## src/rtl/if_id_pkg.sv

```systemverilog
// Shared definitions for the IF/ID instruction queue: NOP encoding,
// default datapath width and the queue-entry layout.
package if_id_pkg;

  localparam int XLEN_DEFAULT = 32;

  localparam logic [XLEN_DEFAULT-1:0] NOP_INST = 32'h0000_0000;

  typedef struct packed {
    logic [XLEN_DEFAULT-1:0] inst;
    logic [XLEN_DEFAULT-1:0] pc;
  } ifq_entry_t;

endpackage

```

## src/rtl/ifq_storage.sv

```systemverilog
// Entry storage for the IF/ID queue: one synchronous write port and one
// asynchronous read port. Contents are intentionally not reset.
module ifq_storage #(
  parameter int WIDTH = 64,
  parameter int DEPTH = 4
) (
  input  logic                     clk,
  input  logic                     we,
  input  logic [$clog2(DEPTH)-1:0] waddr,
  input  logic [WIDTH-1:0]         wdata,
  input  logic [$clog2(DEPTH)-1:0] raddr,
  output logic [WIDTH-1:0]         rdata
);

  logic [WIDTH-1:0] mem_r [DEPTH];

  // Write port: store the offered entry at the tail slot.
  always_ff @(posedge clk) begin
    if (we) begin
      mem_r[waddr] <= wdata;
    end
  end

  assign rdata = mem_r[raddr];

endmodule

```

## src/rtl/if_id_inst_queue.sv

```systemverilog
// IF/ID decoupling queue between fetch and decode. Defining IFQ_BYPASS_EN
// adds a zero-latency path from fetch to decode when the queue is empty.
module if_id_inst_queue
  import if_id_pkg::*;
#(
  parameter int XLEN  = XLEN_DEFAULT,
  parameter int DEPTH = 4
) (
  input  logic                     clk,
  input  logic                     rst_n,
  input  logic                     fetch_valid,
  input  logic [XLEN-1:0]          fetch_inst,
  input  logic [XLEN-1:0]          fetch_pc,
  output logic                     fetch_ready,
  input  logic                     bubbleD,
  input  logic                     flushD,
  output logic [XLEN-1:0]          inst_ID,
  output logic [XLEN-1:0]          pc_ID,
  output logic                     valid_ID,
  output logic [$clog2(DEPTH):0]   count
);

  localparam int AW = $clog2(DEPTH);
  localparam int CW = AW + 1;

  logic [AW-1:0]     head_r;
  logic [AW-1:0]     tail_r;
  logic [CW-1:0]     count_r;
  logic [2*XLEN-1:0] head_data_s;
  logic [XLEN-1:0]   head_inst_s;
  logic [XLEN-1:0]   head_pc_s;
  logic              empty_s;
  logic              full_s;
  logic              bypass_s;
  logic              push_s;
  logic              pop_s;

  assign empty_s = (count_r == CW'(0));
  assign full_s  = (count_r == CW'(DEPTH));

`ifdef IFQ_BYPASS_EN
  assign bypass_s = empty_s & fetch_valid & ~flushD;
`else
  assign bypass_s = 1'b0;
`endif

  // A bypassed instruction that decode takes immediately is never written.
  assign push_s = fetch_valid & ~full_s & ~flushD & ~(bypass_s & ~bubbleD);
  assign pop_s  = ~empty_s & ~bubbleD & ~flushD;

  assign fetch_ready = ~full_s;
  assign count       = count_r;

  ifq_storage #(
    .WIDTH (2*XLEN),
    .DEPTH (DEPTH)
  ) u_storage (
    .clk   (clk),
    .we    (push_s),
    .waddr (tail_r),
    .wdata ({fetch_inst, fetch_pc}),
    .raddr (head_r),
    .rdata (head_data_s)
  );

  assign {head_inst_s, head_pc_s} = head_data_s;

  // Pointer and occupancy tracking; a flush empties the queue outright.
  always_ff @(posedge clk or negedge rst_n) begin
    if (!rst_n) begin
      head_r  <= AW'(0);
      tail_r  <= AW'(0);
      count_r <= CW'(0);
    end else if (flushD) begin
      head_r  <= AW'(0);
      tail_r  <= AW'(0);
      count_r <= CW'(0);
    end else begin
      if (push_s) begin
        tail_r <= tail_r + AW'(1);
      end
      if (pop_s) begin
        head_r <= head_r + AW'(1);
      end
      case ({push_s, pop_s})
        2'b10:   count_r <= count_r + CW'(1);
        2'b01:   count_r <= count_r - CW'(1);
        default: count_r <= count_r;
      endcase
    end
  end

  // Decode-side view: bypass, head entry, or a NOP when nothing is available.
  always_comb begin
    inst_ID  = XLEN'(NOP_INST);
    pc_ID    = {XLEN{1'b0}};
    valid_ID = 1'b0;
    if (bypass_s) begin
      inst_ID  = fetch_inst;
      pc_ID    = fetch_pc;
      valid_ID = 1'b1;
    end else if (!empty_s) begin
      inst_ID  = head_inst_s;
      pc_ID    = head_pc_s;
      valid_ID = 1'b1;
    end else begin
      inst_ID  = XLEN'(NOP_INST);
      pc_ID    = {XLEN{1'b0}};
      valid_ID = 1'b0;
    end
  end

endmodule

```

## config.mk

```make
export PLATFORM = ihp-sg13g2
export DESIGN_NAME = if_id_inst_queue
export DESIGN_NICKNAME = d
export VERILOG_FILES = /design/src/rtl/if_id_pkg.sv /design/src/rtl/ifq_storage.sv /design/src/rtl/if_id_inst_queue.sv
export SDC_FILE = /design/constraint.sdc
export NUM_CORES = 1
export LEC_CHECK = 0
export BUFFER_PORTS_ARGS = -buffer_cell sg13g2_buf_2
export CAP_MARGIN = 20
export CORE_MARGIN = 20
export CORE_UTILIZATION = 50
export CTS_CLUSTER_DIAMETER = 60
export DETAILED_ROUTE_END_ITERATION = 12
export PLACE_DENSITY = 0.82
export SLEW_MARGIN = 20
export SYNTH_ARGS = -nofsm -noshare
export SYNTH_HDL_FRONTEND = slang
export SYNTH_SLANG_ARGS = --single-unit
```

## constraint.sdc

```tcl
create_clock -name clk -period 1.56 [get_ports clk]
set_input_delay 0.234 -clock clk [delete_from_list [all_inputs] [get_ports clk]]
set_output_delay 0.234 -clock clk [all_outputs]
set_load 0.03 [all_outputs]
```

; After elaboration in Yosys (flattened, before gate mapping)
; Memory sizes are Yosys's and may differ from the RTL's.
; Cells that the tools add are included.
[totals]
register_bits = 7
latchBits = 0
mem_bits_rw = 256
romBits = 0
inputBits = 69
output_inout_bits = 69
wordCells = 34
mem_count = 1
[op_classes]
addsub = 4
mul = 0
n_div = 0
magnitude_cmp = 0
n_eq_ne = 3
shifts = 0
n_mux = 11
bitwise_logic = 8
n_reduce_logical = 4
[memory_table]
columns = name, depth, word_bits, rd, rd_clocked_by_memory_dff, wr, line_no
row1 = u_storage.mem_r, 4, 64, 1, 0, 1, ifq_storage.sv:15  ; logic [WIDTH-1:0] mem_r [DEPTH];
[ops]
columns = op, count
row1 = 32-bit two-way mux, 2
row2 = 2-bit two-way mux, 4
row3 = 3-bit case mux with 2 select lines, 1
row4 = 2-bit by 1-bit adder with 2-bit output (second input constant), 2
row5 = 1-bit bitwise AND, 4
row6 = 1-bit inverter, 4
row7 = 2-bit nonzero test, 2
row8 = 3-bit by 1-bit adder with 3-bit output (second input constant), 1
row9 = 3-bit equality test (second input constant), 1
row10 = 3-bit logical NOT, 1
row11 = 1-bit two-way mux, 3
row12 = 3-bit two-way mux, 1
row13 = 3-bit nonzero test, 1
row14 = 3-bit by 1-bit subtractor with 3-bit output (second input constant), 1
row15 = 2-bit by 1-bit equality test with 1-bit output (second input constant), 1
row16 = 2-bit equality test (second input constant), 1

; Depth between registers and ports, before layout
; Gate-level depths: netlist (run 1).
[depth]
ltp_word = 7
mapped_depth = 8
mapped_depth_nobuf = 4

; Modules after synthesis
; Synthesis (run 1) repeated with hierarchy kept, for this count alone.
[hier_totals]
cells_unflattened = 756
hier_area_um2 = 22580.2
[by_module_without_submodules]
columns = mod, instances, cells_per_inst, area_each_um2, seq_area_each_um2
row1 = ifq_storage, 1, 625, 20989.0, 12541.1
row2 = if_id_inst_queue, 1, 131, 1591.2, 342.9

; Worst setup path after synthesis (run 1)
; No wires, ideal clock.
[synth_path]
kind = reg2reg
start = register count_r[0] (netlist: count[0])
end = memory u_storage.mem_r[3][10]
setup_time_ps = 118
arrival_time_ps = 1096
required_ps = 1442
slack_ps = 346
path_stages_with_launch = 8
n_path_buf = 3
cell_sequence = dfrbpq_1 > buf_16 > nor2_2 > a21oi_2 > nand4_1 > buf_8 > buf_16 > mux2_1
[synth_via]
elab_chain_len = 6
[synth_lines]
columns = element, line_no
row1 = from (decl), if_id_inst_queue.sv:28  ; logic [CW-1:0] count_r;
row2 = from (signal assigned), if_id_inst_queue.sv:86  ; 2'b10: count_r <= count_r + CW'(1);
row3 = from (signal assigned), if_id_inst_queue.sv:87  ; 2'b01: count_r <= count_r - CW'(1);
row4 = from (signal assigned), if_id_inst_queue.sv:88  ; default: count_r <= count_r;
row5 = 3-bit equality test, if_id_inst_queue.sv:39  ; assign full_s = (count_r == CW'(DEPTH));
row6 = 1-bit inverter, if_id_inst_queue.sv:48  ; assign push_s = fetch_valid & ~full_s & ~flushD & ~(bypass_s & ~bubbleD);
row7 = 1-bit bitwise AND (2 in a row), if_id_inst_queue.sv:48
row8 = 1-bit two-way mux, ifq_storage.sv:19  ; if (we) begin
row9 = 1-bit two-way mux (not written as such), ifq_storage.sv:20  ; mem_r[waddr] <= wdata;
row10 = to (decl), ifq_storage.sv:15
; Every way passes these cells.

; Final worst setup path (run 1)
[layout_path]
start = register head_r[1]
end = output port inst_ID[19]
[layout_via]
elab_chain_len = 2
[layout_lines]
columns = element, line_no
row1 = from (decl), if_id_inst_queue.sv:26  ; logic [AW-1:0] head_r;
row2 = from (signal assigned), if_id_inst_queue.sv:83  ; head_r <= head_r + AW'(1);
row3 = memory read 4 x 64 bit, -
row4 = 32-bit two-way mux, if_id_inst_queue.sv:102  ; end else if (!empty_s) begin
row5 = to (decl), if_id_inst_queue.sv:17  ; output logic [XLEN-1:0] inst_ID,
; Every way passes these cells.

==> results.txt, run 1 <==
Die X: 251 microns
largest net degree at the start of global routing: 9
final std cells w/o fill: 1228
sequential fraction of the synthesis area: 57.8%
total CTS buffers: 44
first-pass GRT wire length: 57.0 mm
area of the mapped netlist: 22300 sq um
GRT Max-Usage Layer: Metal2
Worst setup SP type: flip-flop
antenna violations before repair: 0
Metal3 GRT Util: 12.9%
Post-route DRC: 0
final hold slack: 0.116 ns
ANT nets after route: 0
area of the core: 43800 sq um
status: completed
CTS hold repair buffers: 0
unique cell type count in the Yosys netlist: 32
combinational power share: 12.8%
fillers: 1992
min-delay worst type: input port to flip-flop
final setup fails: 0
Leakage: 1260 nW
critical path arrival: 1.22 ns
Die H: 251 microns
Final Critical Period: 1.45 ns
Avg Cell Area, Syn: 29.7 sq um
CP required: 1.33 ns
post-route cell area: 27200 sq um
FF+latch count, synth: 263
dpl hpwl: 27.7 mm
power density cells: 780 nW/um^2
FF-to-FF Start: count[1]$_DFFE_PN0P_
Setup crit start: head_r[1]$_DFFE_PN0P_
DP Cell Count: 1165
CP Max Fanout: 7
# rows: 55
Seq pwr share: 57.5%
R2R cell count: 6
Sequential Area: 12900 sq um
Multi-input gate area: 8070 sq um
Buffers on Ports: 137
clk buf depth: 3
Worst Tran Pin Value: 0.273 ns
Mapped Cells: 751
CTS tree: done
GR Util Metal4: 0%
CTS H-Tree Depth: 3
switching part of the total: 17.2%
max-cap violations: 0
placed standard-cell area: 24900 sq um
Pint: 0.0175 W
global placer's final weighted congestion: 0.510
crit end category: output pin
slew margin rel.: 89.1%
Synth top area share: 57.8%
Root Driver: buf_8
Initial DRC Count: 220
gr ovfl total: 0
reg2reg setup slack: 0.24 ns
Initial Util: 50.8%
P&R area growth vs syn: 21.9%
Metal4 Wirelength: 207 microns
cell taking the most area after synthesis: dfrbpq_1
fmax: 689 MHz
die area: 63000 sq um
layout cell share with drive strength beyond 1: 20.0%
max-fanout violation count: 0
FF-to-FF End: u_storage.mem_r[3][52]$_DFFE_PP_
Via density: 5.52
max-slew violation count: 0
VDD IR max: 12.8 mV
routed len/inst: 30.2 microns
CP Class: flip-flop to output pin
routed length on Metal2: 20.1 mm
ANT cells: 0
NetSw: 0.00365 W
routed length on Metal3: 16.7 mm
clock latency on the worst-skew pair: 0.31 ns
vias in the first global route: 7876
Nets: 1283
Critical Path Sink: inst_ID[19]
Hold Path Origin: flushD
clk sinks: 263
CTS clk-pin slew, worst paths: 0.02 ns
Synth area leaders: dfrbpq_1 (58%), mux2_1 (21%), mux4_1 (11%), buf_16 (2.6%), nor2b_1 (2.6%)
final-report hold violation count: 0
clock share of power: 29.6%
final wirelength: 37.1 mm
clk_skew: 0.00746 ns
Well Taps: 0
Final period util: 93.1%
first drt pass iteration count: 5
DR vias: 6778
GRT Metal2 Usage: 19.3%
I/O pin cnt: 138
GRT Total Usage: 7.87%
Synth warnings: 1
power groups by stage:
stage | clock [W] | sequential (W) | combinational, W
2_1_floorplan | 0 | 0.0120 | 0.00219
3_3_place_gp | 0 | 0.0122 | 0.00263
3_5_place_dp | 0 | 0.0123 | 0.00267
4_1_cts | 0.00632 | 0.0122 | 0.00271
5_1_grt | 0.00657 | 0.0123 | 0.00294
6_report | 0.00627 | 0.0122 | 0.00272
logic make-up after synthesis:
logic type,Yosys count,share of synthesized area [%]
AO/OA/AOI/OAI,8,0.358
XOR/XNOR,4,0.261
buffers and inverters,65,5.88
flip-flops,263,57.8
multiplexers,320,31.8
other,1,0.0326
AND/OR/NAND/NOR,90,3.78
final cells by class:
cell class,instances,area share (%)
multi-input cells,422,29.7
clock buffers,50,7.55
clock inverters,10,0.227
inverters,7,0.160
tie cells,256,6.84
repair buffers,220,8.01
flip-flops and latches,263,47.5
cell usage after synthesis:
cell and n:
inv_1 6, a21oi_1 3, nand3_1 2, buf_2 4
nor3_2 1, nand4_1 2, tiehi 1, nor2_1 6
o21ai_1 3, or3_1 1, xnor2_1 3, and3_1 3
mux4_1 64, nor2b_1 64, nor3_1 3, xor2_1 1
and4_1 1, mux2_2 4, dfrbpq_1 263, nand2_1 2
nor4_1 2, inv_4 1, and2_1 1, buf_1 15
a21oi_2 1, buf_16 13, nor2_2 1, a22oi_1 1
buf_4 9, buf_8 17, mux2_1 252, nand3b_1 1
repair_timing:
item / CTS / global route
pin swaps: 0 / 1
endpoints found under the setup margin: 52 / 61
setup buffers: 0 / 3
gates resized for setup: 5 / 24
cloned: 0 / 0
metrics by stage:
stage	power [W]	setup TNS (ns)	setup WS, ns	util [%]
6_report	0.0212	0	0.108	62.0
5_1_grt	0.0219	-0.0000364	-0.0000364	62.0
2_1_floorplan	0.0142	0	0.346	-
4_1_cts	0.0212	-0.771	-0.0559	61.6
3_3_place_gp	0.0148	0	0.180	56.7
3_5_place_dp	0.0150	0	0.153	56.7
registers in the layout, indices dropped and copies added (netlist names):
| name | flops |
|---|---|
| tail_r | 2 |
| count | 3 |
| u_storage.mem_r | 256 |
| head_r | 2 |
cell usage in the layout, fill, tap and decap left out, types with 6 or more instances in the layout:
cell and instances:
nor2_1 6, buf_4 9, buf_1 40, mux2_1 252, buf_8 24, mux4_1 64, tiehi 256, buf_2 157
nor2b_1 63, dfrbpq_1 261, buf_16 40, inv_1 12
worst min-delay path by stage:
stage	end	cells after the start
final	head_r[0]$_DFFE_PN0P_	2
after global placement	u_storage.mem_r[0][53]$_DFFE_PP_	1
after global routing	u_storage.mem_r[2][61]$_DFFE_PP_	2
after CTS	head_r[0]$_DFFE_PN0P_	2
after floorplan	tail_r[1]$_DFFE_PN0P_	2
after detailed placement	u_storage.mem_r[0][22]$_DFFE_PP_	1
critical path, stage by stage, from the launching register on:
cell and delay, ns:
dfrbpq_1 0.20, buf_4 0.15, buf_2 0.17, mux4_1 0.14, nor2b_1 0.11, buf_2 0.13
layer usage:
layer	up-vias	share of wire (%)
Metal1	3719	-
Metal2	3010	54
Metal3	49	45
Metal4	0	0.56
Metal5	-	0
Note: power is estimated with default switching activity, not from simulation.
==> run 2: changes to the inputs <==
CAP_MARGIN = default   (was 20)
CELL_PAD_IN_SITES_DETAIL_PLACEMENT = 1   (was default)
CELL_PAD_IN_SITES_GLOBAL_PLACEMENT = 2   (was default)
CORE_UTILIZATION = 45   (was 50)
PLACE_DENSITY = 0.92   (was 0.82)
SETUP_SLACK_MARGIN = 0.5   (was default)
==> run 2 against run 1 <==
  * Core utilization up 2.5 points
  * Sequential power about the same
  * Via count rose by 7.4%
  * Sequential cell count stayed put
  * Register-to-register slack better by 0.05 ns
  * Fmax increased by 1.6%
  * Cell count increased by 4.5%
  * Worst setup slack improved by 0.023 ns
  * Clock-buffer cell count is the same
==> results.txt, run 2 (synthesis results as in run 1) <==
RSZ-0062 raised after global routing: true
hold endpoint: tail_r[0]$_DFFE_PN0P_
CP Max Fanout: 8 (+1)
I/O pin cnt: 138 (unchanged)
power density cells: 706 nW/um^2 (-9.5%)
final setup fails: 0 (unchanged)
antenna violations before repair: 0 (unchanged)
hold-critical path depth: 2 (unchanged)
area of the core: 48700 sq um (+11%)
clk_skew: 0.00590 ns (-0.00156 ns)
CTS H-Tree Depth: 3 (unchanged)
final core utilization: 64.5% (+2.5 points)
fmax: 700 MHz (+1.6%)
Initial Util: 45.7% (-5.1 points)
VDD IR max: 9.64 mV (-25%)
dpl hpwl: 29.5 mm (+6.4%)
clock latency on the worst-skew pair: 0.30 ns (about the same)
fillers: 2469 (+24%)
Hold Path Origin: flushD
Setup crit start: head_r[0]$_DFFE_PN0P_
ANT nets after route: 0 (unchanged)
P&R area growth vs syn: 41.1%
R2R cell count: 11 (+5)
total CTS buffers: 44 (unchanged)
dpl ws: 0.150 ns (-0.00258 ns)
Post-route DRC: 0 (unchanged)
Worst setup SP type: flip-flop
FF-to-FF Start: count[1]$_DFFE_PN0P_
Buffers on Ports: 137 (unchanged)
Die X: 262 microns (+4.5%)
min-delay worst type: input port to flip-flop
clk buf depth: 3 (unchanged)
Well Taps: 0 (unchanged)
post-route cell area: 31400 sq um (+16%)
# rows: 58 (+5.5%)
Die H: 262 microns (+4.5%)
CTS hold repair buffers: 0 (unchanged)
critical path arrival: 1.19 ns (-0.03 ns)
max-slew violation count: 0 (unchanged)
Worst Tran Pin Value: 0.190 ns (-0.0837 ns)
Final period util: 91.6% (-1.5 points)
routed len/inst: 34.7 microns (+15%)
commonest non-fill, non-tap cell in the layout: dfrbpq_1
CTS clk-pin slew, worst paths: 0.03 ns (about the same)
vias in the first global route: 8348 (+6.0%)
placed standard-cell area: 25200 sq um (+1.2%)
max-fanout violation count: 0 (unchanged)
setup tns final: 0 ns (unchanged)
slew margin rel.: 92.4% (+3.3 points)
GRT Total Usage: 8.23% (+0.36 points)
Initial DRC Count: 248 (+13%)
FF-to-FF End: u_storage.mem_r[2][56]$_DFFE_PP_
clk sinks: 263 (unchanged)
gr ovfl total: 0 (unchanged)
layout cell share with drive strength beyond 1: 30.6% (+11 points)
max reg flops: 256 (unchanged)
Leakage: 1300 nW (+3.2%)
most frequent cells in the layout: dfrbpq_1 (259), tiehi (256), mux2_1 (252)
global placer's final weighted congestion: 0.515 (+1.1%)
ANT cells: 0 (unchanged)
Nets: 1342 (+4.6%)
CP required: 1.33 ns (about the same)
die area: 68900 sq um (+9.3%)
first drt pass iteration count: 4 (-1)
CTS tree: done
final-report hold violation count: 0 (unchanged)
final worst slack: 0.131 ns (+0.0232 ns)
Final Critical Period: 1.43 ns (-0.0232 ns)
crit end category: output pin
Biggest register: u_storage.mem_r
final wirelength: 44.6 mm (+20%)
first-pass GRT wire length: 65.4 mm (+15%)
max-cap violations: 0 (unchanged)
largest net degree at the start of global routing: 9 (unchanged)
Root Driver: buf_8
status: completed
reg2reg setup slack: 0.29 ns (+0.05 ns)
CP Class: flip-flop to output pin
DR vias: 7279 (+7.4%)
Via density: 5.67 (+2.8%)
[run 2: worst max-delay path, cell delays in order, from the launching register on]
cell and delay, ns:
dfrbpq_2 0.23, buf_16 0.11, buf_16 0.09, mux4_1 0.26, nor2b_2 0.11, buf_8 0.08
[run 2: final cells by class]
| class | instances | area [sq um] | area share [%] |
|---|---|---|---|
| Inverter | 7 | 56.2 | 0.179 |
| Clock buffer | 50 | 2050 | 6.52 |
| Multi-Input combinational cell | 422 | 8300 | 26.4 |
| Tie cell | 256 | 1860 | 5.91 |
| Timing Repair Buffer | 279 | 6230 | 19.8 |
| Sequential cell | 263 | 12900 | 41.0 |
| Clock inverter | 6 | 47.2 | 0.150 |
[run 2: where the power goes]
part	internal, W	switching, W	total (W)
registers	0.0116	0.000697	0.0123
logic	0.00245	0.00115	0.00360
clock network	0.00420	0.00212	0.00633
total	0.0182	0.00398	0.0222
[run 2: repair_timing]
| item | in CTS | in global routing |
|---|---|---|
| setup buffers | 37 | 11 |
| pin swaps | 6 | 5 |
| endpoints found under the setup margin | 316 | 325 |
| resized for setup | 331 | 74 |
| gates cloned | 0 | 0 |
[run 2: how the worst max path moves through the flow]
stage                                       end  cells past startpoint  slack, ns
3_5_place_dp   u_storage.mem_r[3][22]$_DFFE_PP_                      7       0.15
2_1_floorplan  u_storage.mem_r[3][10]$_DFFE_PP_                      7       0.46
4_1_cts                                pc_ID[0]                      5       0.11
3_3_place_gp   u_storage.mem_r[3][63]$_DFFE_PP_                      7       0.15
5_1_grt                             inst_ID[15]                      5       0.04
6_report                               pc_ID[0]                      5       0.13
[run 2: per-stage QoR]
step           hold slack, ns  cells  power, W
2_1_floorplan           0.297   1006    0.0144
3_3_place_gp            0.308   1179    0.0150
3_5_place_dp            0.309   1179    0.0151
4_1_cts                0.0913   1272    0.0220
5_1_grt                0.0999   1283    0.0229
6_report                0.124   1283    0.0222
[run 2: per-layer routing]
metal	share of wire [%]	track usage, %	up-vias	wire, microns
Metal5	0	0	-	0
Metal1	-	-	3844	-
Metal4	1.2	0.0755	0	546
Metal2	60	22.1	3388	26600
Metal3	39	11.9	47	17400
==> run 3: changes to the inputs <==
CELL_PAD_IN_SITES_DETAIL_PLACEMENT = default   (was 1)
CELL_PAD_IN_SITES_GLOBAL_PLACEMENT = default   (was 2)
CORE_UTILIZATION = 50   (was 45)
PLACE_DENSITY = 0.82   (was 0.92)
SETUP_SLACK_MARGIN = 0.05   (was 0.5)
==> run 3 against run 2 <==
  * Clock skew is 0.0029 ns higher
  * Clock-buffer cell count stayed put
  * Sequential share of layout area is 6.3 points higher
  * Worst hold slack worse by 0.0051 ns
==> results.txt, run 3 (synthesis results as in run 1) <==
status: completed
CTS clk-pin slew, worst paths: 0.02 ns (about the same)
layout cell share with drive strength beyond 1: 20.4% (-10 points)
Buffers on Ports: 137 (unchanged)
ANT nets after route: 0 (unchanged)
clock share of power: 29.6% (+1.1 points)
placed standard-cell area: 24900 sq um (-1.2%)
Biggest register: u_storage.mem_r
total CTS buffers: 44 (unchanged)
most frequent cells in the layout: dfrbpq_1 (260), tiehi (256), mux2_1 (252)
CTS hold repair buffers: 0 (unchanged)
switching part of the total: 17.2% (-0.67 points)
total power draw: 0.0212 W (-4.4%)
die area: 63000 sq um (-8.5%)
post-route cell area: 27200 sq um (-13%)
area of the core: 43800 sq um (-10%)
max-fanout violation count: 0 (unchanged)
ANT cells: 0 (unchanged)
Post-route DRC: 0 (unchanged)
Seq pwr share: 57.5% (+2.3 points)
VDD IR max: 12.5 mV (+29%)
Worst Tran Pin Value: 0.271 ns (+0.0819 ns)
vias in the first global route: 7889 (-5.5%)
power density cells: 778 nW/um^2 (+10%)
Via density: 5.53 (-2.5%)
max reg flops: 256 (unchanged)
antenna violations before repair: 0 (unchanged)
slew margin rel.: 89.2% (-3.3 points)
RSZ-0062 raised after global routing: true
max-cap violations: 0 (unchanged)
Worst setup SP type: flip-flop
Die X: 251 microns (-4.3%)
# rows: 55 (-5.2%)
Final period util: 92.4% (+0.79 points)
GRT Total Usage: 7.89% (-0.34 points)
NetSw: 0.00366 W (-8.0%)
fillers: 1981 (-20%)
clk_skew: 0.00880 ns (+0.00290 ns)
combinational power share: 12.9% (-3.3 points)
CP Class: flip-flop to output pin
CP required: 1.33 ns (about the same)
crit end category: output pin
commonest non-fill, non-tap cell in the layout: dfrbpq_1
fmax: 694 MHz (-0.86%)
Leakage: 1260 nW (-3.2%)
gr ovfl total: 0 (unchanged)
first drt pass iteration count: 4 (unchanged)
final setup fails: 0 (unchanged)
Well Taps: 0 (unchanged)
I/O pin cnt: 138 (unchanged)
clock latency on the worst-skew pair: 0.31 ns (about the same)
Initial Util: 50.8% (+5.1 points)
Pint: 0.0175 W (-3.7%)
final-report hold violation count: 0 (unchanged)
min-delay worst type: input port to flip-flop
CTS tree: done
DR vias: 6794 (-6.7%)
clk buf depth: 3 (unchanged)
CTS H-Tree Depth: 3 (unchanged)
Root Driver: buf_8
critical path arrival: 1.21 ns (+0.02 ns)
Die H: 251 microns (-4.3%)
routed len/inst: 30.2 microns (-13%)
final wirelength: 37.1 mm (-17%)
CP Max Fanout: 5 (-3)
global placer's final weighted congestion: 0.510 (-1.1%)
P&R area growth vs syn: 22.3%
first-pass GRT wire length: 57.2 mm (-13%)
max-slew violation count: 0 (unchanged)
dpl hpwl: 27.7 mm (-6.0%)
Nets: 1283 (-4.4%)
Initial DRC Count: 248 (unchanged)
clk sinks: 263 (unchanged)
setup tns final: 0 ns (unchanged)
largest net degree at the start of global routing: 9 (unchanged)
Final Critical Period: 1.44 ns (+0.0123 ns)
[run 3: final timing paths]
| path | startpoint | end | slack [ns] | depth (start not counted) |
|---|---|---|---|---|
| max | head_r[0]$_DFFE_PN0P_ | inst_ID[19] | 0.12 | 5 |
| min reg2reg | u_storage.mem_r[3][47]$_DFFE_PP_ | u_storage.mem_r[3][47]$_DFFE_PP_ | 0.31 | 1 |
| min in group asynchronous | rst_n | head_r[0]$_DFFE_PN0P_ | 0.18 | 1 |
| min | flushD | head_r[0]$_DFFE_PN0P_ | 0.12 | 2 |
| max reg2reg | count[1]$_DFFE_PN0P_ | u_storage.mem_r[3][52]$_DFFE_PP_ | 0.23 | 6 |
| max in group asynchronous | rst_n | count[1]$_DFFE_PN0P_ | 1.36 | 1 |
[run 3: power by group through the flow]
| stage | clock network (W) | logic (W) | registers [W] |
|---|---|---|---|
| after floorplan | 0 | 0.00219 | 0.0120 |
| after CTS | 0.00632 | 0.00273 | 0.0122 |
| after global routing | 0.00657 | 0.00296 | 0.0123 |
| after detailed placement | 0 | 0.00267 | 0.0123 |
| final | 0.00628 | 0.00274 | 0.0122 |
| after global placement | 0 | 0.00263 | 0.0122 |
[run 3: what timing repair did]
| item | 4_1_cts | 5_1_grt |
|---|---|---|
| setup endpoints to repair | 61 | 53 |
| resized for setup | 20 | 21 |
| pin swaps | 0 | 1 |
| setup buffers | 1 | 2 |
[run 3: metal layers]
metal / share of wire, % / global-route usage (%) / vias up / wire length [microns]
Metal5: 0 / 0 / - / 0
Metal4: 0.75 / 0 / 0 / 278
Metal3: 45 / 12.9 / 53 / 16700
Metal2: 54 / 19.3 / 3024 / 20100
Metal1: - / - / 3717 / -
[run 3: critical path, cell delays in order, from the launching register on]
cell and delay, ns:
dfrbpq_2 0.21, buf_8 0.10, buf_4 0.13, mux4_1 0.26, nor2b_1 0.08, buf_2 0.11
[run 3: metrics by stage]
step / utilization (%) / hold slack, ns / cells / worst slack [ns]
after floorplan: - / 0.297 / 1006 / 0.346
after global placement: 56.7 / 0.308 / 1165 / 0.180
after detailed placement: 56.7 / 0.310 / 1165 / 0.153
after CTS: 61.8 / 0.0903 / 1226 / 0.0308
after global routing: 62.2 / 0.0983 / 1228 / 0.0352
final: 62.2 / 0.119 / 1228 / 0.119
[run 3: cell type report]
cell class / instances / area [sq um] / share of cell area (%)
Clock buffer: 50 / 2050 / 7.52
Clock inverter: 10 / 61.7 / 0.226
Inverter: 7 / 43.5 / 0.160
Multi-Input combinational cell: 422 / 8080 / 29.6
Sequential cell: 263 / 12900 / 47.3
Tie cell: 256 / 1860 / 6.82
Timing Repair Buffer: 220 / 2270 / 8.32
